This run uses the IHP SG13G2 PDK with a modified .lib file. The gates' delay, capacitance and power values were changed, so the results differ from those of the original IHP SG13G2. The other PDK files (.lef, .gds, wire RC) are unchanged.

[src/rtl/uart_tx_io_pkg.sv]
`default_nettype none
// +----------------------------------------------------------------------------+
// | uart_tx_io_pkg : register map, status bit positions, and FSM state type     |
// | Rev 1.0                                                                     |
// +----------------------------------------------------------------------------+
package uart_tx_io_pkg;

   localparam logic [1:0] UART_DATA_OFS = 2'd0;
   localparam logic [1:0] UART_STAT_OFS = 2'd1;

   localparam int STAT_BUSY    = 0;
   localparam int STAT_FULL    = 1;
   localparam int STAT_EMPTY   = 2;
   localparam int STAT_OVF     = 3;
   localparam int STAT_CNT_LSB = 4;

   typedef enum logic [1:0] {
      S_IDLE  = 2'd0,
      S_START = 2'd1,
      S_DATA  = 2'd2,
      S_STOP  = 2'd3
   } tx_state_e;

   // Integer division truncates, so the line rate is always at or above BAUD.
   function automatic int baud_div(input int clk_hz, input int baud);
      return clk_hz / baud;
   endfunction

endpackage
`default_nettype wire

[src/rtl/uart_tx_io_fifo.sv]
`default_nettype none
// +----------------------------------------------------------------------------+
// | uart_tx_io_fifo : synchronous-write, show-ahead byte FIFO                  |
// | Rev 1.0                                                                     |
// +----------------------------------------------------------------------------+
module uart_tx_io_fifo #(
   parameter int DEPTH = 16,
   parameter int WIDTH = 8,
   parameter int AW    = $clog2(DEPTH),
   parameter int CW    = AW + 1
) (
   input  logic             clk,
   input  logic             rstn,
   input  logic             push,
   input  logic             pop,
   input  logic [WIDTH-1:0] din,
   output logic [WIDTH-1:0] dout,
   output logic [CW-1:0]    count,
   output logic             full,
   output logic             empty
);

   logic [WIDTH-1:0] mem [DEPTH];
   logic [AW-1:0]    wr_ptr;
   logic [AW-1:0]    rd_ptr;
   logic             do_push;
   logic             do_pop;

   // A full FIFO may still accept a byte when the head leaves on the same edge.
   assign do_pop  = pop & ~empty;
   assign do_push = push & (~full | do_pop);

   assign full  = (count == CW'(DEPTH));
   assign empty = (count == '0);
   assign dout  = mem[rd_ptr];

   always_ff @(posedge clk) begin
      if (do_push) begin
         mem[wr_ptr] <= din;
      end
   end

   always_ff @(posedge clk or negedge rstn) begin
      if (!rstn) begin
         wr_ptr <= '0;
         rd_ptr <= '0;
         count  <= '0;
      end else begin
         if (do_push) begin
            wr_ptr <= wr_ptr + 1'b1;
         end
         if (do_pop) begin
            rd_ptr <= rd_ptr + 1'b1;
         end
         case ({do_push, do_pop})
            2'b10:   count <= count + 1'b1;
            2'b01:   count <= count - 1'b1;
            default: count <= count;
         endcase
      end
   end

endmodule
`default_nettype wire

[src/rtl/uart_tx_io.sv]
`default_nettype none
// +----------------------------------------------------------------------------+
// | uart_tx_io : memory-mapped 8N1 UART transmitter with byte FIFO and status   |
// | Rev 1.0                                                                     |
// +----------------------------------------------------------------------------+
module uart_tx_io
   import uart_tx_io_pkg::*;
#(
   parameter int CLK_HZ     = 23_000_000,
   parameter int BAUD       = 115_200,
   parameter int FIFO_DEPTH = 16
) (
   input  logic        clk,
   input  logic        rstn,
   input  logic        uart_cs,
   input  logic        io_write,
   input  logic        io_read,
   input  logic [1:0]  addr_lo,
   input  logic [7:0]  wdata,
   output logic [31:0] rdata,
   output logic        tx
);

   localparam int DIV = baud_div(CLK_HZ, BAUD);
   localparam int BW  = (DIV > 1) ? $clog2(DIV) : 1;
   localparam int AW  = $clog2(FIFO_DEPTH);
   localparam int CW  = AW + 1;

   tx_state_e     state;
   tx_state_e     state_nx;
   logic [BW-1:0] baud_cnt;
   logic [BW-1:0] baud_cnt_nx;
   logic [2:0]    bit_idx;
   logic [2:0]    bit_idx_nx;
   logic [7:0]    shift;
   logic [7:0]    shift_nx;
   logic          tx_nx;
   logic          overflow;

   logic          data_wr;
   logic          stat_rd;
   logic          fifo_pop;
   logic [7:0]    fifo_dout;
   logic [CW-1:0] fifo_count;
   logic          fifo_full;
   logic          fifo_empty;
   logic          bit_done;

   assign data_wr  = uart_cs & io_write & (addr_lo == UART_DATA_OFS);
   assign stat_rd  = uart_cs & io_read  & (addr_lo == UART_STAT_OFS);
   assign bit_done = (baud_cnt == BW'(DIV - 1));

   uart_tx_io_fifo #(
      .DEPTH (FIFO_DEPTH),
      .WIDTH (8)
   ) u_fifo (
      .clk   (clk),
      .rstn  (rstn),
      .push  (data_wr),
      .pop   (fifo_pop),
      .din   (wdata),
      .dout  (fifo_dout),
      .count (fifo_count),
      .full  (fifo_full),
      .empty (fifo_empty)
   );

   always_ff @(posedge clk or negedge rstn) begin
      if (!rstn) begin
         state    <= S_IDLE;
         baud_cnt <= '0;
         bit_idx  <= '0;
         shift    <= '0;
         tx       <= 1'b1;
         overflow <= 1'b0;
      end else begin
         state    <= state_nx;
         baud_cnt <= baud_cnt_nx;
         bit_idx  <= bit_idx_nx;
         shift    <= shift_nx;
         tx       <= tx_nx;
         // A drop on the clearing read's edge must not be lost.
         if (data_wr && fifo_full && !fifo_pop) begin
            overflow <= 1'b1;
         end else if (stat_rd) begin
            overflow <= 1'b0;
         end
      end
   end

   always_comb begin
      state_nx    = state;
      baud_cnt_nx = baud_cnt;
      bit_idx_nx  = bit_idx;
      shift_nx    = shift;
      tx_nx       = tx;
      fifo_pop    = 1'b0;
      case (state)
         S_IDLE: begin
            if (!fifo_empty) begin
               fifo_pop    = 1'b1;
               shift_nx    = fifo_dout;
               tx_nx       = 1'b0;
               baud_cnt_nx = '0;
               state_nx    = S_START;
            end
         end
         S_START: begin
            if (bit_done) begin
               baud_cnt_nx = '0;
               bit_idx_nx  = 3'd0;
               tx_nx       = shift[0];
               shift_nx    = {1'b0, shift[7:1]};
               state_nx    = S_DATA;
            end else begin
               baud_cnt_nx = baud_cnt + 1'b1;
            end
         end
         S_DATA: begin
            if (bit_done) begin
               baud_cnt_nx = '0;
               if (bit_idx == 3'd7) begin
                  tx_nx    = 1'b1;
                  state_nx = S_STOP;
               end else begin
                  tx_nx      = shift[0];
                  shift_nx   = {1'b0, shift[7:1]};
                  bit_idx_nx = bit_idx + 3'd1;
               end
            end else begin
               baud_cnt_nx = baud_cnt + 1'b1;
            end
         end
         S_STOP: begin
            if (bit_done) begin
               baud_cnt_nx = '0;
               // Chain straight into the next start bit so frames stay contiguous.
               if (!fifo_empty) begin
                  fifo_pop = 1'b1;
                  shift_nx = fifo_dout;
                  tx_nx    = 1'b0;
                  state_nx = S_START;
               end else begin
                  state_nx = S_IDLE;
               end
            end else begin
               baud_cnt_nx = baud_cnt + 1'b1;
            end
         end
         default: begin
            state_nx = S_IDLE;
         end
      endcase
   end

   always_comb begin
      rdata = '0;
      if (addr_lo == UART_STAT_OFS) begin
         rdata[STAT_BUSY]            = (state != S_IDLE);
         rdata[STAT_FULL]            = fifo_full;
         rdata[STAT_EMPTY]           = fifo_empty;
         rdata[STAT_OVF]             = overflow;
         rdata[STAT_CNT_LSB +: CW]   = fifo_count;
      end
   end

endmodule
`default_nettype wire
[config.mk]
export PLATFORM = ihp-sg13g2
export DESIGN_NAME = uart_tx_io
export DESIGN_NICKNAME = d
export VERILOG_FILES = /design/src/rtl/uart_tx_io_pkg.sv /design/src/rtl/uart_tx_io_fifo.sv /design/src/rtl/uart_tx_io.sv
export SDC_FILE = /design/constraint.sdc
export NUM_CORES = 1
export LEC_CHECK = 0
export ABC_AREA = 1
export BUFFER_PORTS_ARGS = -buffer_cell sg13g2_buf_2
export CORE_ASPECT_RATIO = 2
export CORE_MARGIN = 20
export CORE_UTILIZATION = 54
export CTS_CLUSTER_DIAMETER = 30
export CTS_CLUSTER_SIZE = 4
export DETAILED_ROUTE_END_ITERATION = 12
export LIB_FILES = /design/modified/sg13g2_stdcell_typ_1p20V_25C.lib
export PLACE_DENSITY = 0.78
export SLEW_MARGIN = 20
export SYNTH_ARGS = -nofsm -noshare
export SYNTH_HDL_FRONTEND = slang
export SYNTH_SLANG_ARGS = --single-unit
[constraint.sdc]
create_clock -name clk -period 0.9 [get_ports clk]
set_input_delay 0.045 -clock clk [delete_from_list [all_inputs] [get_ports clk]]
set_output_delay 0.045 -clock clk [all_outputs]
set_load 0.02 [all_outputs]
[ihp-sg13g2_excerpts/config.mk]
# Some lines of ihp-sg13g2/config.mk
# The design's config.mk overrides what is set with ?=.
export DONT_USE_CELLS += \
sg13g2_lgcp_1 \
sg13g2_sighold \
sg13g2_slgcp_1 \
sg13g2_dfrbp_2
export CORE_MARGIN ?= 17.5
export PLACE_DENSITY ?= 0.65
export MIN_ROUTING_LAYER    ?= Metal2
export MAX_ROUTING_LAYER    ?= Metal5
[ihp-sg13g2_excerpts/tech.lef]
# Some lines of ihp-sg13g2/lef/sg13g2_tech.lef
LAYER Metal1
  TYPE ROUTING ;
  DIRECTION HORIZONTAL ;
  PITCH 0.42 ;
  WIDTH 0.16 ;
END Metal1
LAYER Metal2
  TYPE ROUTING ;
  DIRECTION VERTICAL ;
  PITCH 0.48 ;
  WIDTH 0.20 ;
END Metal2
LAYER Metal3
  TYPE ROUTING ;
  DIRECTION HORIZONTAL ;
  PITCH 0.42 ;
  WIDTH 0.20 ;
END Metal3
LAYER Metal4
  TYPE ROUTING ;
  DIRECTION VERTICAL ;
  PITCH 0.48 ;
  WIDTH 0.20 ;
END Metal4
LAYER Metal5
  TYPE ROUTING ;
  DIRECTION HORIZONTAL ;
  PITCH 0.42 ;
  WIDTH 0.20 ;
END Metal5
# Some lines of ihp-sg13g2/lef/sg13g2_stdcell.lef
SITE CoreSite
  CLASS CORE ;
  SIZE 0.48 BY 3.78 ;
END CoreSite
[ihp-sg13g2_excerpts/setRC.tcl]
# Some lines of ihp-sg13g2/setRC.tcl
# kohm/um and pF/um, for estimates until the routed wires are extracted.
set_layer_rc -layer Metal2 -resistance 2.53519E-03 -capacitance 1.69121E-04
set_layer_rc -layer Metal3 -resistance 1.54329E-03 -capacitance 1.82832E-04
set_layer_rc -layer Metal4 -resistance 6.31424E-04 -capacitance 1.66454E-04
set_layer_rc -layer Metal5 -resistance 6.84051E-04 -capacitance 8.57431E-05
set_wire_rc -signal -resistance 2.07259E-03 -capacitance 1.73072E-04
set_wire_rc -clock -resistance 2.48603E-03 -capacitance 1.44812E-04
[ihp-sg13g2_excerpts/modified/cells.lib]
/* Modified .lib (not the original IHP SG13G2 values) */
/* Excerpt of the modified library that the flow read. It holds, for a selection of cell families,
   the type with the most instances after synthesis of the first run. It also covers part of the
   worst setup path after layout of the first run. Some of that path's arcs have their delay table,
   with only the index points near the path's slews and loads. The other tables are samples, cut to
   their first index points. Everything else is left out. */
/* /design/modified/sg13g2_stdcell_typ_1p20V_25C.lib (modified) */
library (sg13g2_stdcell_typ_1p20V_25C) {
  delay_model : table_lookup;
  capacitive_load_unit (1,pf);
  leakage_power_unit : "1pW";
  time_unit : "1ns";
  voltage_unit : "1V";
  nom_voltage : 1.2;
  power_lut_template (POWER_7x7ds1) {
    variable_1 : input_transition_time;
    variable_2 : total_output_net_capacitance;
  }
  lu_table_template (TIMING_DELAY_7x7ds1) {
    variable_1 : input_net_transition;
    variable_2 : total_output_net_capacitance;
  }
  power_lut_template (passive_POWER_7x1ds1) {
    variable_1 : input_transition_time;
  }
  cell (sg13g2_a21oi_1) {
    area : 9.072;
    cell_leakage_power : 44.646;
    pin (Y) {
      direction : "output";
      function : "!((A1*A2)+B1)";
      timing () {
        related_pin : "A1";
        timing_sense : negative_unate;
        timing_type : combinational;
        cell_rise (TIMING_DELAY_7x7ds1) {
          index_1 ("0.0186, 0.0966, 0.174");
          index_2 ("0.001, 0.0234");
          values ( \
            "0.0286152, 0.109009", \
            "0.0443152, 0.128809", \
            "0.0529093, 0.145456" \
          );
        }
      }
    }
    pin (A1) {
      direction : "input";
      capacitance : 0.00301392;
    }
    pin (A2) {
      direction : "input";
      capacitance : 0.00304949;
    }
    pin (B1) {
      direction : "input";
      capacitance : 0.00287829;
    }
  }
  cell (sg13g2_and3_1) {
    area : 12.7008;
    cell_leakage_power : 71.8644;
    pin (X) {
      direction : "output";
      function : "(A*B*C)";
      timing () {
        related_pin : "A";
        timing_sense : positive_unate;
        timing_type : combinational;
        cell_rise (TIMING_DELAY_7x7ds1) {
          index_1 ("0.0186, 0.0966, 0.174");
          index_2 ("0.001, 0.0234, 0.039");
          values ( \
            "0.0620313, 0.114201, 0.144535", \
            "0.083973, 0.136494, 0.167028", \
            "0.0999458, 0.153526, 0.184075" \
          );
        }
      }
    }
    pin (A) {
      direction : "input";
      capacitance : 0.00263715;
    }
    pin (B) {
      direction : "input";
      capacitance : 0.00261499;
    }
    pin (C) {
      direction : "input";
      capacitance : 0.00262338;
    }
  }
  cell (sg13g2_buf_1) {
    area : 7.2576;
    cell_leakage_power : 63.9839;
    pin (X) {
      direction : "output";
      function : "A";
    }
    pin (A) {
      direction : "input";
      capacitance : 0.00276134;
    }
  }
  cell (sg13g2_buf_2) {
    area : 9.072;
    pin (X) {
      direction : "output";
      function : "A";
      timing () {
        related_pin : "A";
        timing_sense : positive_unate;
        timing_type : combinational;
        cell_rise (TIMING_DELAY_7x7ds1) {
          index_1 ("0.0186, 0.0966");
          index_2 ("0.001, 0.0468, 0.078");
          values ( \
            "0.058311, 0.13125, 0.176766", \
            "0.0972487, 0.171312, 0.216778" \
          );
        }
      }
    }
    pin (A) {
      direction : "input";
      capacitance : 0.0031955;
    }
  }
  cell (sg13g2_dfrbpq_1) {
    area : 48.9888;
    cell_leakage_power : 326.73;
    pin (Q) {
      direction : "output";
      function : "IQ";
      timing () {
        related_pin : "CLK";
        timing_sense : non_unate;
        timing_type : rising_edge;
        cell_fall (TIMING_DELAY_7x7ds1) {
          index_1 ("0.0186, 0.0966");
          index_2 ("0.001, 0.0234");
          values ( \
            "0.121885, 0.165203", \
            "0.151596, 0.195014" \
          );
        }
      }
    }
    pin (CLK) {
      direction : "input";
      capacitance : 0.00404373;
      internal_power () {
        rise_power (passive_POWER_7x1ds1) {
          index_1 ("0.0186, 0.0966, 0.174");
          values ( \
            "0.0157969, 0.0152445, 0.0152823" \
          );
        }
      }
    }
    pin (D) {
      direction : "input";
      capacitance : 0.00207265;
    }
    pin (RESET_B) {
      direction : "input";
      capacitance : 0.00742652;
    }
    ff (IQ,IQN) {
      clear : "RESET_B'";
      clocked_on : "CLK";
      next_state : "D";
    }
  }
  cell (sg13g2_inv_1) {
    area : 5.4432;
    cell_leakage_power : 40.9521;
    pin (Y) {
      direction : "output";
      function : "!(A)";
      timing () {
        related_pin : "A";
        timing_sense : negative_unate;
        timing_type : combinational;
        cell_rise (TIMING_DELAY_7x7ds1) {
          index_1 ("0.0186, 0.0966");
          index_2 ("0.001, 0.0234, 0.039");
          values ( \
            "0.0119275, 0.0492402, 0.0743195", \
            "0.0231034, 0.0738798, 0.0999584" \
          );
        }
      }
    }
    pin (A) {
      direction : "input";
      capacitance : 0.00306817;
    }
  }
  cell (sg13g2_mux2_1) {
    area : 18.144;
    cell_leakage_power : 160.12;
    pin (X) {
      direction : "output";
      function : "(!S*A0)+(S*A1)";
      timing () {
        related_pin : "A0";
        timing_sense : positive_unate;
        timing_type : combinational;
        cell_rise (TIMING_DELAY_7x7ds1) {
          index_1 ("0.0186, 0.0966, 0.174");
          index_2 ("0.001, 0.0234, 0.039");
          values ( \
            "0.043547, 0.0824729, 0.10694", \
            "0.0631221, 0.102231, 0.126752", \
            "0.0764428, 0.116044, 0.140644" \
          );
        }
      }
    }
    pin (A0) {
      direction : "input";
      capacitance : 0.00319763;
    }
    pin (A1) {
      direction : "input";
      capacitance : 0.0033173;
    }
    pin (S) {
      direction : "input";
      capacitance : 0.00580786;
    }
  }
  cell (sg13g2_nand2_1) {
    area : 7.2576;
    cell_leakage_power : 43.0602;
    pin (Y) {
      direction : "output";
      function : "!(A*B)";
      timing () {
        related_pin : "B";
        timing_sense : negative_unate;
        timing_type : combinational;
        cell_fall (TIMING_DELAY_7x7ds1) {
          index_1 ("0.0186, 0.0966, 0.174");
          index_2 ("0.001, 0.0234");
          values ( \
            "0.0266463, 0.097413", \
            "0.0453677, 0.125446", \
            "0.0562181, 0.149233" \
          );
        }
      }
      internal_power () {
        related_pin : "B";
        rise_power (POWER_7x7ds1) {
          index_1 ("0.0186, 0.0966");
          index_2 ("0.001, 0.0234");
          values ( \
            "0.00214833, 0.00231082", \
            "0.00198032, 0.00216089" \
          );
        }
      }
    }
    pin (A) {
      direction : "input";
      capacitance : 0.00285707;
    }
    pin (B) {
      direction : "input";
      capacitance : 0.00294834;
    }
  }
  cell (sg13g2_nand2_2) {
    area : 10.8864;
    pin (Y) {
      direction : "output";
      function : "!(A*B)";
      timing () {
        related_pin : "A";
        timing_sense : negative_unate;
        timing_type : combinational;
        cell_fall (TIMING_DELAY_7x7ds1) {
          index_1 ("0.0966, 0.174");
          index_2 ("0.001, 0.0468");
          values ( \
            "0.0369848, 0.129113", \
            "0.0459491, 0.156441" \
          );
        }
      }
    }
    pin (A) {
      direction : "input";
      capacitance : 0.0055357;
    }
    pin (B) {
      direction : "input";
      capacitance : 0.005656;
    }
  }
  cell (sg13g2_nor2_1) {
    area : 7.2576;
    cell_leakage_power : 54.7295;
    pin (Y) {
      direction : "output";
      function : "!(A+B)";
      timing () {
        related_pin : "B";
        timing_sense : negative_unate;
        timing_type : combinational;
        cell_rise (TIMING_DELAY_7x7ds1) {
          index_1 ("0.0186, 0.0966, 0.174");
          index_2 ("0.001, 0.0234");
          values ( \
            "0.0318993, 0.151096", \
            "0.0524865, 0.182869", \
            "0.0636068, 0.212804" \
          );
        }
      }
    }
    pin (A) {
      direction : "input";
      capacitance : 0.00425695;
    }
    pin (B) {
      direction : "input";
      capacitance : 0.00408668;
    }
  }
  cell (sg13g2_nor2_2) {
    area : 10.8864;
    pin (Y) {
      direction : "output";
      function : "!(A+B)";
      timing () {
        related_pin : "A";
        timing_sense : negative_unate;
        timing_type : combinational;
        cell_rise (TIMING_DELAY_7x7ds1) {
          index_1 ("0.0186, 0.0966, 0.174");
          index_2 ("0.001, 0.0234");
          values ( \
            "0.0354551, 0.0955827", \
            "0.0564553, 0.123208", \
            "0.0671314, 0.144657" \
          );
        }
      }
    }
    pin (A) {
      direction : "input";
      capacitance : 0.00812465;
    }
    pin (B) {
      direction : "input";
      capacitance : 0.00784605;
    }
  }
  cell (sg13g2_o21ai_1) {
    area : 9.072;
    cell_leakage_power : 77.2504;
    pin (Y) {
      direction : "output";
      function : "!((A1+A2)*B1)";
      timing () {
        related_pin : "A1";
        timing_sense : negative_unate;
        timing_type : combinational;
        cell_rise (TIMING_DELAY_7x7ds1) {
          index_1 ("0.0186, 0.0966, 0.174");
          index_2 ("0.001, 0.0234");
          values ( \
            "0.0574837, 0.192319", \
            "0.0819995, 0.220188", \
            "0.0979402, 0.244038" \
          );
        }
      }
      internal_power () {
        related_pin : "B1";
        rise_power (POWER_7x7ds1) {
          index_1 ("0.0186, 0.0966");
          index_2 ("0.001, 0.0234");
          values ( \
            "0.0019678, 0.00256453", \
            "0.00178959, 0.00229028" \
          );
        }
      }
    }
    pin (A1) {
      direction : "input";
      capacitance : 0.00337155;
    }
    pin (A2) {
      direction : "input";
      capacitance : 0.0033406;
    }
    pin (B1) {
      direction : "input";
      capacitance : 0.00320963;
    }
  }
  cell (sg13g2_or3_1) {
    area : 12.7008;
    cell_leakage_power : 69.4961;
    pin (X) {
      direction : "output";
      function : "(A+B+C)";
      timing () {
        related_pin : "A";
        timing_sense : positive_unate;
        timing_type : combinational;
        cell_rise (TIMING_DELAY_7x7ds1) {
          index_1 ("0.0186, 0.0966, 0.174");
          index_2 ("0.001, 0.0234, 0.039");
          values ( \
            "0.0387338, 0.0793182, 0.105544", \
            "0.0632652, 0.104086, 0.130288", \
            "0.0799434, 0.12142, 0.147599" \
          );
        }
      }
    }
    pin (A) {
      direction : "input";
      capacitance : 0.00368381;
    }
    pin (B) {
      direction : "input";
      capacitance : 0.00358923;
    }
    pin (C) {
      direction : "input";
      capacitance : 0.00341237;
    }
  }
  cell (sg13g2_tiehi) {
    area : 7.2576;
    cell_leakage_power : 36.001;
    pin (L_HI) {
      direction : "output";
      function : "1";
    }
  }
  cell (sg13g2_xnor2_1) {
    area : 14.5152;
    cell_leakage_power : 120.756;
    pin (Y) {
      direction : "output";
      function : "!(A^B)";
      timing () {
        related_pin : "A";
        timing_sense : non_unate;
        timing_type : combinational;
        cell_rise (TIMING_DELAY_7x7ds1) {
          index_1 ("0.0186, 0.0966");
          index_2 ("0.001, 0.0234");
          values ( \
            "0.0522203, 0.178958", \
            "0.0786603, 0.20984" \
          );
        }
      }
    }
    pin (A) {
      direction : "input";
      capacitance : 0.0059591;
    }
    pin (B) {
      direction : "input";
      capacitance : 0.00539361;
    }
  }
}
(results with the modified .lib)
[After elaboration in Yosys (flattened, before gate mapping)]
Memory sizes are Yosys's and may differ from the RTL's.
Index checks and enable logic that the tools add are counted.
Widths: inputs -> output; s select.
Operators by class
  add/subtract/negate cells: 6
  $mul: 0
  div/mod/pow operators: 0
  order comparisons: 0
  equal/unequal tests: 15
  shift operators: 0
  mux-type cells: 35
  bitwise logic cells: 9
  reductions and logical operators: 15
Operator list (number)
  $mux 8: 7
  $pmux 8 s4: 1
  $pmux 8 s2: 1
  $mux 1: 12
  $ne 2x2->1 const B: 6
  $mux 2: 5
  $pmux 5 s2: 1
  $mux 3: 3
  $mux 9: 1
  $add 4x1->4 const B: 2
  $add 8x1->8 const B: 1
  $eq 8x8->1 const B: 1
  $pmux 2 s4: 1
  $reduce_and 4->1: 2
  $reduce_bool 2->1: 4
  $and 1x1->1: 6
  $eq 2x1->1 const B: 3
  $eq 2x2->1 const B: 3
  $pmux 3 s2: 1
  $add 5x1->5 const B: 1
  $eq 5x5->1 const B: 1
  $logic_not 5->1: 1
  $reduce_and 5->1: 1
  $sub 5x1->5 const B: 1
  other kinds (11): 14
Storage, ports and cells
  bits in registers: 36
  latch bits: 0
  memory bits (writable): 128
  bits in read-only memories: 0
  input bits: 15
  output and inout bits: 33
  word-level logic and storage cells: 90
  memories: 1
Memory list
  u_fifo.mem: words 16, width 8, read ports 1, clocked after memory_dff 0, write ports 1, line uart_tx_io_fifo.sv:23  | logic [WIDTH-1:0] mem [DEPTH];

[Depth between registers and ports, before layout]
Gate-level depths: netlist of the first run.
  depth after elaboration: 9
  depth in mapped cells: 15
  mapped depth without buffers: 14

[By module]
From an unflattened synthesis of the first run, not the netlist that was laid out.
Second synthesis, totals
  cells, all modules: 979
  area, all modules: 14972.4 µm²
Modules (own cells, without submodules)
  uart_tx_io_fifo: instances 1, cells an instance 775, area an instance 12337.9 µm², seq. area each 6907.4 µm²
  uart_tx_io: instances 1, cells an instance 204, area an instance 2634.4 µm², seq. area each 1126.7 µm²

[Least setup slack after synthesis of the first run]
OpenSTA, ideal clock, no wires.
  path kind: register to register
  start point: register baud_cnt[1]
  end point: memory u_fifo.mem[7][7]
  library setup time: 0.101 ns
  arrival: 0.859 ns
  data required time: 0.799 ns
  slack: -0.060 ns
  cell stages (with the launch flop): 12
  buffers on the path: 1
  clock period less this slack: 0.960 ns
  path through: dfrbpq_1 > nand2_2 > nor2_2 > nand2_2 > nand2_2 > nand2_2 > a21oi_2 > nand3_1 > inv_2 > nand2_2 > buf_8 > o21ai_1
On the way
  word-level cells in the longest chain between the ends: 8
Ends and longest elaborated chain
  start, declared: line uart_tx_io.sv:31  | logic [BW-1:0] baud_cnt;
  start signal, assigned: line uart_tx_io.sv:78  | baud_cnt <= baud_cnt_nx;
  $eq 8x8->1: line uart_tx_io.sv:51  | assign bit_done = (baud_cnt == BW'(DIV - 1));
  $mux 1: line uart_tx_io.sv:135  | if (bit_done) begin
  $pmux 1 s2: line uart_tx_io.sv:98  | case (state)
  $and 1x1->1: line uart_tx_io_fifo.sv:30  | assign do_pop = pop & ~empty;
  $or 1x1->1: line uart_tx_io_fifo.sv:31  | assign do_push = push & (~full | do_pop);
  $and 1x1->1: line uart_tx_io_fifo.sv:31
  $mux 1: line uart_tx_io_fifo.sv:38  | if (do_push) begin
  $mux 1 (implied by the code): line uart_tx_io_fifo.sv:39  | mem[wr_ptr] <= din;
  end, declared: line uart_tx_io_fifo.sv:23
Every way passes these cells.

[Worst setup path in the final report of the first run]
  start point: register u_fifo.count[2]
  end point: output rdata[2]
On the way
  word-level cells in the longest chain between the ends: 2
Ends and longest elaborated chain
  start, declared: line uart_tx_io_fifo.sv:18  | output logic [CW-1:0] count,
  start signal, assigned: line uart_tx_io_fifo.sv:56  | 2'b10: count <= count + 1'b1;
  start signal, assigned: line uart_tx_io_fifo.sv:57  | 2'b01: count <= count - 1'b1;
  start signal, assigned: line uart_tx_io_fifo.sv:58  | default: count <= count;
  $logic_not 5->1: line uart_tx_io_fifo.sv:34  | assign empty = (count == '0);
  $mux 9: line uart_tx_io.sv:158  | if (addr_lo == UART_STAT_OFS) begin
  end, declared: line uart_tx_io.sv:20  | output logic [31:0] rdata,
Every way passes these cells.

[Use of the excerpt's cells after synthesis of the first run]
Cells by type
  nand2_1: number 214, area of all instances 1553.1 µm²
  dfrbpq_1: number 164, area of all instances 8034.2 µm²
  o21ai_1: number 155, area of all instances 1406.2 µm²
  inv_1: number 66, area of all instances 359.3 µm²
  a21oi_1: number 60, area of all instances 544.3 µm²
  buf_1: number 50, area of all instances 362.9 µm²
  nand2_2: number 25, area of all instances 272.2 µm²
  nor2_1: number 10, area of all instances 72.6 µm²
  xnor2_1: number 7, area of all instances 101.6 µm²
  nor2_2: number 3, area of all instances 32.7 µm²
  buf_2: number 3, area of all instances 27.2 µm²
  mux2_1: number 1, area of all instances 18.1 µm²
  and3_1: number 1, area of all instances 12.7 µm²
  or3_1: number 1, area of all instances 12.7 µm²
  tiehi: number 1, area of all instances 7.3 µm²
  other types (16): number 192, area of all instances 1915.8 µm²
  total: number 953, area of all instances 14732.7 µm²

[Cell delays on the worst setup path of the routed design of the first run]
Extracted parasitics: loads include the wires, and delays are computed at the effective capacitance, not at the whole load.
Start of the path
  path kind: register to output
  clock arrival at the launching flip-flop: 0.4159 ns
Arcs
  dfrbpq_1: arc CLK to Q, edges rise to fall, input wire delay 0.0000 ns, input transition 0.0284 ns, fanout 2, output load 0.0084 pF, cell delay 0.1398 ns, arrival at the output 0.5557 ns
  inv_1: arc A to Y, edges fall to rise, input wire delay 0.0000 ns, input transition 0.0273 ns, fanout 2, output load 0.0104 pF, cell delay 0.0295 ns, arrival at the output 0.5852 ns
  nand2_1: arc B to Y, edges rise to fall, input wire delay 0.0001 ns, input transition 0.0291 ns, fanout 1, output load 0.0109 pF, cell delay 0.0608 ns, arrival at the output 0.6462 ns
  nor2_2: arc A to Y, edges fall to rise, input wire delay 0.0001 ns, input transition 0.0548 ns, fanout 4, output load 0.0231 pF, cell delay 0.1075 ns, arrival at the output 0.7538 ns
  nand2_2: arc A to Y, edges rise to fall, input wire delay 0.0002 ns, input transition 0.0997 ns, fanout 2, output load 0.0182 pF, cell delay 0.0720 ns, arrival at the output 0.8260 ns
  buf_1: arc A to X, edges fall to fall, input wire delay 0.0002 ns, input transition 0.0573 ns, fanout 1, output load 0.0068 pF, cell delay 0.0869 ns, arrival at the output 0.9130 ns
  nor2_1: arc B to Y, edges fall to rise, input wire delay 0.0001 ns, input transition 0.0326 ns, fanout 1, output load 0.0043 pF, cell delay 0.0533 ns, arrival at the output 0.9664 ns
  buf_2: arc A to X, edges rise to rise, input wire delay 0.0000 ns, input transition 0.0520 ns, fanout 1, output load 0.0250 pF, cell delay 0.1132 ns, arrival at the output 1.0796 ns
End of the path
  arrival: 1.0801 ns
  data required time: 0.8550 ns
  slack: -0.2251 ns

(results with the modified .lib)
==> summary.md, run 1 <==
| Metric | Value |
|---|---|
| Result of the run | `finished, violations left` |
| Violated checks | `fanout limit, setup timing` |
| CP Capture Point | `rdata[2]` |
| Launch point of the worst hold path | `addr_lo[1]` |
| Element type at the critical path start | `flip-flop` |
| Horizontal extent of the die | `~160 µm` |
| Clock slew at reported path FFs | `0.03 ns` |
| Library cells used by synthesis | `31` |
| Number of I/O port buffers | `24` |
| Actual transition at the worst max-transition pin | `0.291 ns` |
| Chain of cells forming the critical path | `inv_1 -> nand2_1 -> nor2_2 -> nand2_2 -> buf_1 -> nor2_1 -> buf_2` |
| Initial antenna violation count | `0` |
| Number of diodes added for antenna fixing | `0` |
| Via density per instance | `6.02` |
| Period minus WS final | `1.13 ns` |
| Pin count of the biggest net entering global routing | `17` |
| Post-route antenna net violation count | `0` |
| Minimum setup slack among reg-to-reg paths | `-0.21 ns` |
| H-tree depth reported by CTS | `5` |
| DRC marker count from the first detailed-route iteration | `533` |
| Flip-flop cell with the highest count after synthesis | `sg13g2_dfrbpq_1` |
| Maximum fanout along the worst path | `4` |
| GP Congestion | `between 0.4 and 0.5` |
| Areal power density over the cells | `~1700 mW/mm²` |
| Crit path required time | `about 0.85 ns` |
| CTS Buf Count | `49` |
| Setup CP Type | `reg2out` |
| Max-slew violation count | `0` |
| Layout Area Growth over Synthesis | `31.8%` |
| Worst reg2reg path endpoint | `u_fifo.mem[0][6]` |
| Overall via count from detail_route | `7748` |
| Total number of clock tree sinks | `164` |
| Cell depth of the worst setup path | `7` |
| Pins over their fanout limit | `1` |
| Cell area after synthesis | `~0.015 mm²` |
| Final setup fails | `about 160` |
| Fill count | `1142` |
| Number of global-route vias before repair | `7110` |
| CTS root buffer | `sg13g2_buf_8` |
| Worst setup EP type | `output port` |
| Final setup skew | `0.0109 ns` |
| Worst-case setup margin in the final layout | `-0.225 ns` |
| GR Util Metal3 | `12.1%` |
| Min-Delay Path Class | `in2reg` |
| Signal arrival time at the worst endpoint | `between 1 and 1.5 ns` |
| Grt Metal4 use | `between 1 and 1.5%` |
| Critical Path Max Stage Delay | `0.14 ns` |
| Flops & latches, synth | `164` |
| Synth area leaders | `sg13g2_dfrbpq_1, sg13g2_nand2_1, sg13g2_o21ai_1` |
| Cell with the largest stage delay on the worst path | `sg13g2_dfrbpq_1` |
| Top cell type by total area after synthesis | `sg13g2_dfrbpq_1` |
| Post-Synthesis Mean Instance Area | `15.5 µm²` |
| Final routed wirelength across all metal layers | `32900 µm` |
| First-pass GRT wire length | `48800 µm` |
| Final HPWL from detailed placement | `roughly 23000 µm` |
| Worst reg2reg path startpoint | `u_fifo.count[0]` |
| Initial standard-cell utilization of the core | `between 50% and 60%` |
| Proportion of layout cells with a drive suffix above 1 | `roughly 20%` |
| Most common cell in the synthesized netlist | `sg13g2_nand2_1` |
| # Max-Cap Violations | `0` |
| Total routing usage reported by global routing | `around 10%` |
| Number of detailed-routing iterations run before antenna repair | `4` |
| Maximum resistive drop on vdd | `50.7 mV` |
| LEAKAGE | `373 nW` |
| Cells after Synth | `about 950` |
| Final total power | `between 30 and 40 mW` |
| Yosys warning count | `1` |
| Gr busiest metal | `Metal2` |
| Net count reported at finish | `1298` |
| Top cells by count, synth | `sg13g2_nand2_1, sg13g2_dfrbpq_1, sg13g2_o21ai_1` |
| Wire length per cell | `25.6 µm` |
| Clock network latency to the later pin of the worst-skew pair | `0.43 ns` |
| Unrepaired setup endpoints after global routing | `yes` |
| Number of placement rows | `around 60` |
| Worst slew margin | `88.4%` |
| Number of ports placed on the die boundary | `48` |
| Crit path launch | `u_fifo.count[2]` |
| Cell family with the largest share of critical-path delay | `simple AND/OR/NAND/NOR gates` |
| Area of the placeable core | `0.0268 mm²` |
| Total congestion overflow | `0` |
| Die span in y | `between 200 and 300 µm` |
| DR DRC count | `0` |
| Count of buffering cells on the critical path with inverters included | `3` |
| Proportion of synthesized chip area in sequential cells | `between 50% and 60%` |
| Metal2 layer usage reported by global route | `30.3%` |
| Post-Place Setup Slack | `-0.135 ns` |
| Share of Yosys cell area claimed by the top area cell type | `around 55%` |
| Maximum buffer depth of the clock tree | `3` |
| Final Hold Violating Endpoints | `0` |
| Tcrit/Tclk final | `125%` |
| Logic depth of the worst register-to-register path | `12` |
| CTS tree | `built` |
| Die area | `0.0429 mm²` |
| Taps Inserted | `0` |
| F_max | `approximately 890 MHz` |
## per-layer routing
metal   wire (µm)  up-vias
Metal1          -     3762
Metal4       2860        2
Metal3      10800      391
Metal5         24        -
Metal2      19200     3593
## stage by stage
| step | cells | utilization [%] | TNS (ns) | hold WS [ns] | area [µm²] |
|---|---|---|---|---|---|
| floorplan | 1102 | - | -4.73 | 0.122 | 15800 |
| global placement | 1200 | 63.4 | -7.93 | 0.203 | 17000 |
| detailed placement | 1200 | 63.4 | -11.95 | 0.204 | 17000 |
| CTS | 1284 | 71.6 | -19.80 | 0.0684 | 19200 |
| global route | 1287 | 72.5 | -34.81 | 0.0749 | 19400 |
| finish | 1287 | 72.5 | -23.58 | 0.0685 | 19400 |
## worst register-to-register path: cells and delay by family (launching register included)
| kind | cells | stage delay [ns] |
|---|---|---|
| buffers and inverters | 4 | 0.29 |
| AO/OA/AOI/OAI | 3 | 0.25 |
| flip-flops | 1 | 0.15 |
| AND/OR/NAND/NOR | 5 | 0.32 |
## worst min-delay path by stage
stage / to / slack, ns / cells past startpoint
after floorplan: baud_cnt[0] / 0.12 / 0
after detailed placement: bit_idx[1] / 0.20 / 2
after global routing: overflow / 0.07 / 8
final: overflow / 0.07 / 8
after CTS: overflow / 0.07 / 8
after global placement: bit_idx[1] / 0.20 / 2
## cell type report
type / count / area (µm²) / share of cell area (%)
clock buffers: 55 / 1580 / 8.12
inverters: 74 / 448 / 2.31
multi-input cells: 643 / 5700 / 29.4
flip-flops and latches: 164 / 8050 / 41.5
tie cells: 151 / 1100 / 5.64
repair buffers: 200 / 2540 / 13.1
## repair_timing
item,CTS,global route
resized for setup,57,50
setup buffers,16,6
hold buffers,14,0
setup endpoints to repair,157,169
endpoints found under the hold margin,68,0
pin swaps,14,25
## state kept, by name, summed over array words and instances (netlist names)
signal and cells:
bit_idx 3, u_fifo.count 5, overflow 1, shift 8
state 2, u_fifo.rd_ptr 4, tx 1, u_fifo.mem 128
u_fifo.wr_ptr 4, baud_cnt 8
## layout by cell type (no fill, tap or decap), drive strengths merged, types with 2 or more instances in the layout
master,netlist,final
inv,74,74
dfrbpq,164,164
o21ai,155,155
xnor2,7,7
nand2,239,239
a22oi,6,6
buf,70,241
nand3,84,84
tiehi,1,128
tielo,1,23
dlygate4sd3,0,14
nor2,13,13
a221oi,3,3
a21o,2,2
nand4,2,2
a21oi,62,62
nor3,2,2
nand2b,62,62
## logic make-up (layout without fill, tap and decap cells)
group	count (synthesis)	after routing	share of synthesized area, %
compound gates	228	228	14.3
flops	164	164	54.5
xor+xnor	7	7	0.690
mux	1	1	0.123
other cells	2	151	0.0985
buf+inv	144	329	7.49
simple gates	407	407	22.7
## where the power goes
part | internal, mW | switching, mW
combinational | 1.42 | 1.43
sequential | 16.9 | 0.540
clock | 9.54 | 3.04
total | 27.9 | 5.01
Power figures use the tool's default switching activity.
==> inputs of run 2 (changes only) <==
CORE_MARGIN = not set   (was 20)
(results with the modified .lib)
==> summary.md, run 2 (same netlist as run 1, synthesis figures left out) <==
| Metric | Value |
|---|---|
| CTS root buffer | `sg13g2_buf_8` |
| Violated checks | `fanout limit, setup timing` |
| DRC marker count from the first detailed-route iteration | `544` |
| Number of global-route vias before repair | `7234` |
| Areal power density over the cells | `approximately 1700 mW/mm²` |
| Total area of multi-input combinational cells | `0.00573 mm²` |
| Pin count of the biggest net entering global routing | `17` |
| Initial antenna violation count | `0` |
| Number of ports placed on the die boundary | `48` |
| Clock Power Share | `37.8%` |
| Total congestion overflow | `0` |
| First-pass GRT wire length | `49300 µm` |
| Wire length per cell | `26.4 µm` |
| CTS Buf Count | `about 50` |
| CTS tree | `built` |
| Register containing the most flip-flops in the final layout | `u_fifo.mem` |
| Horizontal extent of the die | `between 150 and 200 µm` |
| Max-slew violation count | `0` |
| Final setup skew | `0.0128 ns` |
| Via density per instance | `6.00` |
| Number of detailed-routing iterations run before antenna repair | `5` |
| Final HPWL from detailed placement | `between 20000 and 25000 µm` |
| Worst setup EP type | `output port` |
| Sequential Area | `0.00805 mm²` |
| Number of I/O port buffers | `24` |
| Post-Route Setup TNS | `-27.14 ns` |
| Worst-case hold slack | `0.193 ns` |
| LEAKAGE | `about 370 nW` |
| Unrepaired setup endpoints after global routing | `yes` |
| Final Instance Count excl. Fillers | `1296` |
| Switching fraction of total power | `15.6%` |
| Comb pwr share | `9.6%` |
| Maximum buffer depth of the clock tree | `3` |
| Overall via count from detail_route | `7778` |
| Die span in y | `269 µm` |
| Top library cells by usage in the layout, fill and taps aside | `sg13g2_nand2_1, sg13g2_o21ai_1, sg13g2_dfrbpq_1` |
| Min-Delay Path Class | `in2reg` |
| Number of flip-flops in the largest register | `roughly 130` |
| Commonest non-fill, non-tap cell in the layout | `sg13g2_nand2_1` |
| Clock slew at reported path FFs | `0.03 ns` |
| F_max | `approximately 850 MHz` |
| Maximum fanout along the worst path | `4` |
| Proportion of layout cells with a drive suffix above 1 | `20.5%` |
| Signal arrival time at the worst endpoint | `~1.1 ns` |
| Tcrit/Tclk final | `131%` |
| Net count reported at finish | `1308` |
| Fill count | `1122` |
| Worst-case setup margin in the final layout | `-0.277 ns` |
| Pins over their fanout limit | `1` |
| Actual transition at the worst max-transition pin | `0.216 ns` |
| Final Hold Violating Endpoints | `0` |
| Taps Inserted | `0` |
| Initial standard-cell utilization of the core | `between 50 and 60%` |
| Sequential group share of total power | `52.6%` |
| Leading registers by flop count | `u_fifo.mem: 128 flops, baud_cnt: 8 flops, shift: 8 flops` |
| # Max-Cap Violations | `0` |
| Post-placement cell count | `1209` |
| Total routing usage reported by global routing | `10.7%` |
| Final total power | `33.2 mW` |
| Element type at the critical path start | `flip-flop` |
| GP Congestion | `0.554` |
| Setup CP Type | `reg2out` |
| Internal power summed over all cells | `28.0 mW` |
| Total number of clock tree sinks | `roughly 160` |
| Switching power of the nets | `about 5.2 mW` |
| Die area | `0.0408 mm²` |
| Worst slew margin | `roughly nine tenths` |
| Final routed wirelength across all metal layers | `34200 µm` |
| Number of placement rows | `61` |
| Area of the placeable core | `0.0268 mm²` |
| Result of the run | `finished, violations left` |
| Crit path required time | `between 0.8 and 0.9 ns` |
| Post-route antenna net violation count | `0` |
| Maximum resistive drop on vdd | `33.0 mV` |
| Number of diodes added for antenna fixing | `0` |
| Period minus WS final | `1.18 ns` |
| DR DRC count | `0` |
| Clock network latency to the later pin of the worst-skew pair | `around 0.43 ns` |
| Final setup fails | `161` |
| H-tree depth reported by CTS | `5` |
| Layout Area Growth over Synthesis | `33.5%` |
run 2: cell types whose count changed in the layout (fill, tap and decap cells not counted), sizes merged:
cell and change:
buf +11, dlygate4sd3 -2
run 2: timing repair:
| item | 4_1_cts | 5_1_grt |
|---|---|---|
| hold buffers | 12 | 0 |
| pin swaps | 30 | 21 |
| setup endpoints to repair | 157 | 166 |
| setup buffers | 15 | 16 |
| gates resized for setup | 77 | 40 |
| endpoints found under the hold margin | 75 | 0 |
run 2: worst paths after layout:
kind	from	end	slack, ns	cells past startpoint
max	u_fifo.count[2]	rdata[2]	-0.28	7
min	io_write	u_fifo.count[3]	0.19	7
max reg2reg	u_fifo.count[2]	u_fifo.count[3]	-0.27	13
min reg2reg	bit_idx[1]	bit_idx[1]	0.21	2
max in group asynchronous	rstn	u_fifo.rd_ptr[1]	0.38	3
min in group asynchronous	rstn	baud_cnt[1]	0.26	2
run 2: final cells by class:
cell class,count,share of cell area [%]
sequential,164,40.9
multi-input combinational,643,29.2
timing repair buffer,210,14.0
clock buffer,54,7.98
tie,151,5.57
inverter,74,2.31
run 2: metal layers:
layer	vias to the layer above	wire length, µm	global-route usage (%)
Metal5	-	15	0
Metal4	4	4040	1.73
Metal3	426	11000	12.1
Metal2	3556	19100	31.6
Metal1	3792	-	-
run 2: worst max-delay path, cell delays in order (launching register included):
cell             delay (ns)
sg13g2_dfrbpq_2        0.15
sg13g2_inv_2           0.02
sg13g2_nand2_2         0.05
sg13g2_nor2_2          0.14
sg13g2_nand2_2         0.06
sg13g2_buf_1           0.09
sg13g2_nor2_1          0.08
sg13g2_buf_2           0.13
run 2: power groups by stage:
| stage | Sequential, mW | Combinational, mW | Clock (mW) |
|---|---|---|---|
| 6_report | 17.5 | 3.18 | 12.5 |
| 5_1_grt | 17.5 | 3.46 | 12.9 |
| 4_1_cts | 17.4 | 2.84 | 12.5 |
| 3_5_place_dp | 17.5 | 2.66 | 0 |
| 3_3_place_gp | 17.5 | 2.57 | 0 |
| 2_1_floorplan | 17.4 | 1.84 | 0 |
run 2: through the flow:
stage	area, µm²	util, %	worst slack, ns
after global routing	19700	73.4	-0.347
after global placement	17200	64.0	-0.147
after floorplan	15800	-	-0.0451
after detailed placement	17200	64.0	-0.166
final	19700	73.4	-0.277
after CTS	19400	72.3	-0.241
==> inputs of run 3 (changes only) <==
CORE_UTILIZATION = 45   (was 54)
PLACE_DENSITY = 0.66   (was 0.78)
(results with the modified .lib)
==> summary.md, run 3 (same netlist as run 1, synthesis figures left out) <==
| Metric | Value |
|---|---|
| Areal power density over the cells | `1680 mW/mm²` |
| Critical Path Max Stage Delay | `0.14 ns` |
| DR DRC count | `0` |
| Cell with the largest stage delay on the worst path | `sg13g2_dfrbpq_1` |
| Via density per instance | `around 5.8` |
| F_max | `887 MHz` |
| Final HPWL from detailed placement | `24000 µm` |
| Number of I/O port buffers | `24` |
| First-pass GRT wire length | `around 48000 µm` |
| CTS Buf Count | `49` |
| Clock slew at reported path FFs | `about 0.030 ns` |
| Taps Inserted | `0` |
| Number of placement rows | `67` |
| Actual transition at the worst max-transition pin | `0.253 ns` |
| Setup CP Type | `reg2reg` |
| CTS tree | `built` |
| Number of ports placed on the die boundary | `48` |
| Wire length per cell | `about 25 µm` |
| Top library cells by usage in the layout, fill and taps aside | `sg13g2_nand2_1, sg13g2_o21ai_1, sg13g2_dfrbpq_1` |
| Overall via count from detail_route | `7519` |
| Horizontal extent of the die | `163 µm` |
| Maximum buffer depth of the clock tree | `3` |
| GP Congestion | `0.471` |
| Post-route antenna net violation count | `0` |
| DRC marker count from the first detailed-route iteration | `604` |
| Fill count | `around 1700` |
| Number of flip-flops in the largest register | `128` |
| Area of the placeable core | `0.0323 mm²` |
| Cell area reported after detailed placement | `0.0171 mm²` |
| Max-slew violation count | `0` |
| Pin count of the biggest net entering global routing | `17` |
| Unrepaired setup endpoints after global routing | `yes` |
| CTS root buffer | `sg13g2_buf_8` |
| Element type at the critical path start | `flip-flop` |
| Leading registers by flop count | `u_fifo.mem: 128 flops, baud_cnt: 8 flops, shift: 8 flops` |
| Pins over their fanout limit | `1` |
| Total number of clock tree sinks | `164` |
| Worst-case hold slack | `between 0.15 and 0.2 ns` |
| Die span in y | `a little under 300 µm` |
| Tcrit/Tclk final | `125%` |
| Initial antenna violation count | `0` |
| Final setup skew | `0.00971 ns` |
| Final Hold Violating Endpoints | `0` |
| Signal arrival time at the worst endpoint | `1.45 ns` |
| Number of detailed-routing iterations run before antenna repair | `5` |
| Final setup fails | `151` |
| Proportion of layout cells with a drive suffix above 1 | `20.7%` |
| Final routed wirelength across all metal layers | `32200 µm` |
| Number of global-route vias before repair | `roughly 7000` |
| Violated checks | `fanout limit, setup timing` |
| Register containing the most flip-flops in the final layout | `u_fifo.mem` |
| Worst reg2reg path endpoint | `u_fifo.count[2]` |
| Number of diodes added for antenna fixing | `0` |
| End point of the worst hold path | `u_fifo.count[3]` |
| Post-Route Setup TNS | `-15.53 ns` |
| Clock network latency to the later pin of the worst-skew pair | `0.42 ns` |
| Total routing usage reported by global routing | `9.16%` |
| Result of the run | `finished, violations left` |
| # Max-Cap Violations | `0` |
| Total length of routed Metal4 wires | `1930 µm` |
| Min-Delay Path Class | `in2reg` |
| Initial standard-cell utilization of the core | `45.6%` |
| Worst slew margin | `89.9%` |
| Total congestion overflow | `0` |
| Net count reported at finish | `1311` |
| WHS Path Cells | `7` |
| Launch point of the worst hold path | `io_write` |
| Maximum resistive drop on vdd | `30.0 mV` |
| Commonest non-fill, non-tap cell in the layout | `sg13g2_nand2_1` |
| Maximum fanout along the worst path | `5` |
| Logic depth of the worst register-to-register path | `12` |
| Period minus WS final | `between 1 and 1.5 ns` |
| LEAKAGE | `~570 nW` |
| Final Instance Area | `0.0196 mm²` |
| Minimum setup slack among reg-to-reg paths | `-0.23 ns` |
| Worst setup EP type | `flip-flop` |
| Layout Area Growth over Synthesis | `33.3%` |
| Worst-case setup margin in the final layout | `-0.227 ns` |
| Worst reg2reg path startpoint | `u_fifo.count[3]` |
| Amount of wire on Metal3 after detailed routing | `about 11000 µm` |
| Metal2 layer wirelength in the final routing | `19300 µm` |
| Crit path required time | `1.23 ns` |
| Chain of cells forming the critical path | `or2_1 -> nor2_2 -> buf_2 -> a21oi_2 -> buf_1 -> nand3_1 -> buf_8 -> nand2_2 -> a21oi_2 -> buf_1 -> xnor2_1 -> a22oi_1` |
| H-tree depth reported by CTS | `5` |
| Die area | `0.0474 mm²` |
[run 3: cell types whose count changed in the layout (fill, tap and decap cells not counted), moves of 3 or more]
cell	previous run	this run
sg13g2_inv_2	13	19
sg13g2_buf_1	81	87
sg13g2_buf_4	11	16
sg13g2_buf_2	52	48
sg13g2_buf_8	91	88
sg13g2_inv_1	56	51
[run 3: metrics by stage]
stage | std cells | setup slack (ns) | total power, mW | utilization (%)
final | 1299 | -0.227 | 33.0 | 60.7
after global routing | 1299 | -0.296 | 33.8 | 60.7
after CTS | 1284 | -0.215 | 32.8 | 59.5
after detailed placement | 1202 | -0.168 | 20.2 | 52.9
after global placement | 1202 | -0.156 | 20.1 | 52.9
after floorplan | 1102 | -0.0451 | 19.2 | -
[run 3: area by class of cell]
| type | instances | area, µm² | area share (%) |
|---|---|---|---|
| sequential | 164 | 8050 | 41.0 |
| inverter | 74 | 459 | 2.34 |
| timing repair buffer | 213 | 2730 | 13.9 |
| clock buffer | 54 | 1570 | 7.99 |
| tie | 151 | 1100 | 5.58 |
| multi-input combinational | 643 | 5730 | 29.2 |
[run 3: worst max-delay path, delay by kind of cell, from the launching register on]
kind,cells,cell delay (ns)
buffers and inverters,4,0.39
DFF,1,0.14
and+or+nand+nor,4,0.25
AOI/OAI and AO/OA,3,0.16
xor gates and xnor gates,1,0.09
[run 3: repair_timing]
item                                   CTS  global route
setup endpoints to repair              156           164
pin swaps                               16            40
hold buffers                            12             0
resized for setup                       57            64
setup buffers                           18            25
endpoints found under the hold margin   57             0
[run 3: worst max-delay path by stage]
stage | from | end | slack (ns) | depth (start not counted)
6_report | u_fifo.count[3] | u_fifo.count[2] | -0.23 | 12
5_1_grt | u_fifo.count[3] | u_fifo.mem[13][7] | -0.30 | 11
4_1_cts | u_fifo.count[1] | rdata[1] | -0.22 | 6
3_5_place_dp | baud_cnt[5] | u_fifo.mem[13][4] | -0.17 | 12
3_3_place_gp | baud_cnt[5] | u_fifo.mem[13][1] | -0.16 | 12
2_1_floorplan | baud_cnt[0] | u_fifo.mem[7][7] | -0.05 | 12
[run 3: power by group]
group	total (mW)	internal [mW]	switching (mW)
combinational	3.08	1.58	1.50
clock	12.5	9.52	3.00
sequential	17.4	16.9	0.505
[run 3: metal layers]
layer	track usage (%)	part of all wire, %
Metal3	10.8	34
Metal2	27.5	60
Metal5	0	0.11
Metal4	0.0938	6.0
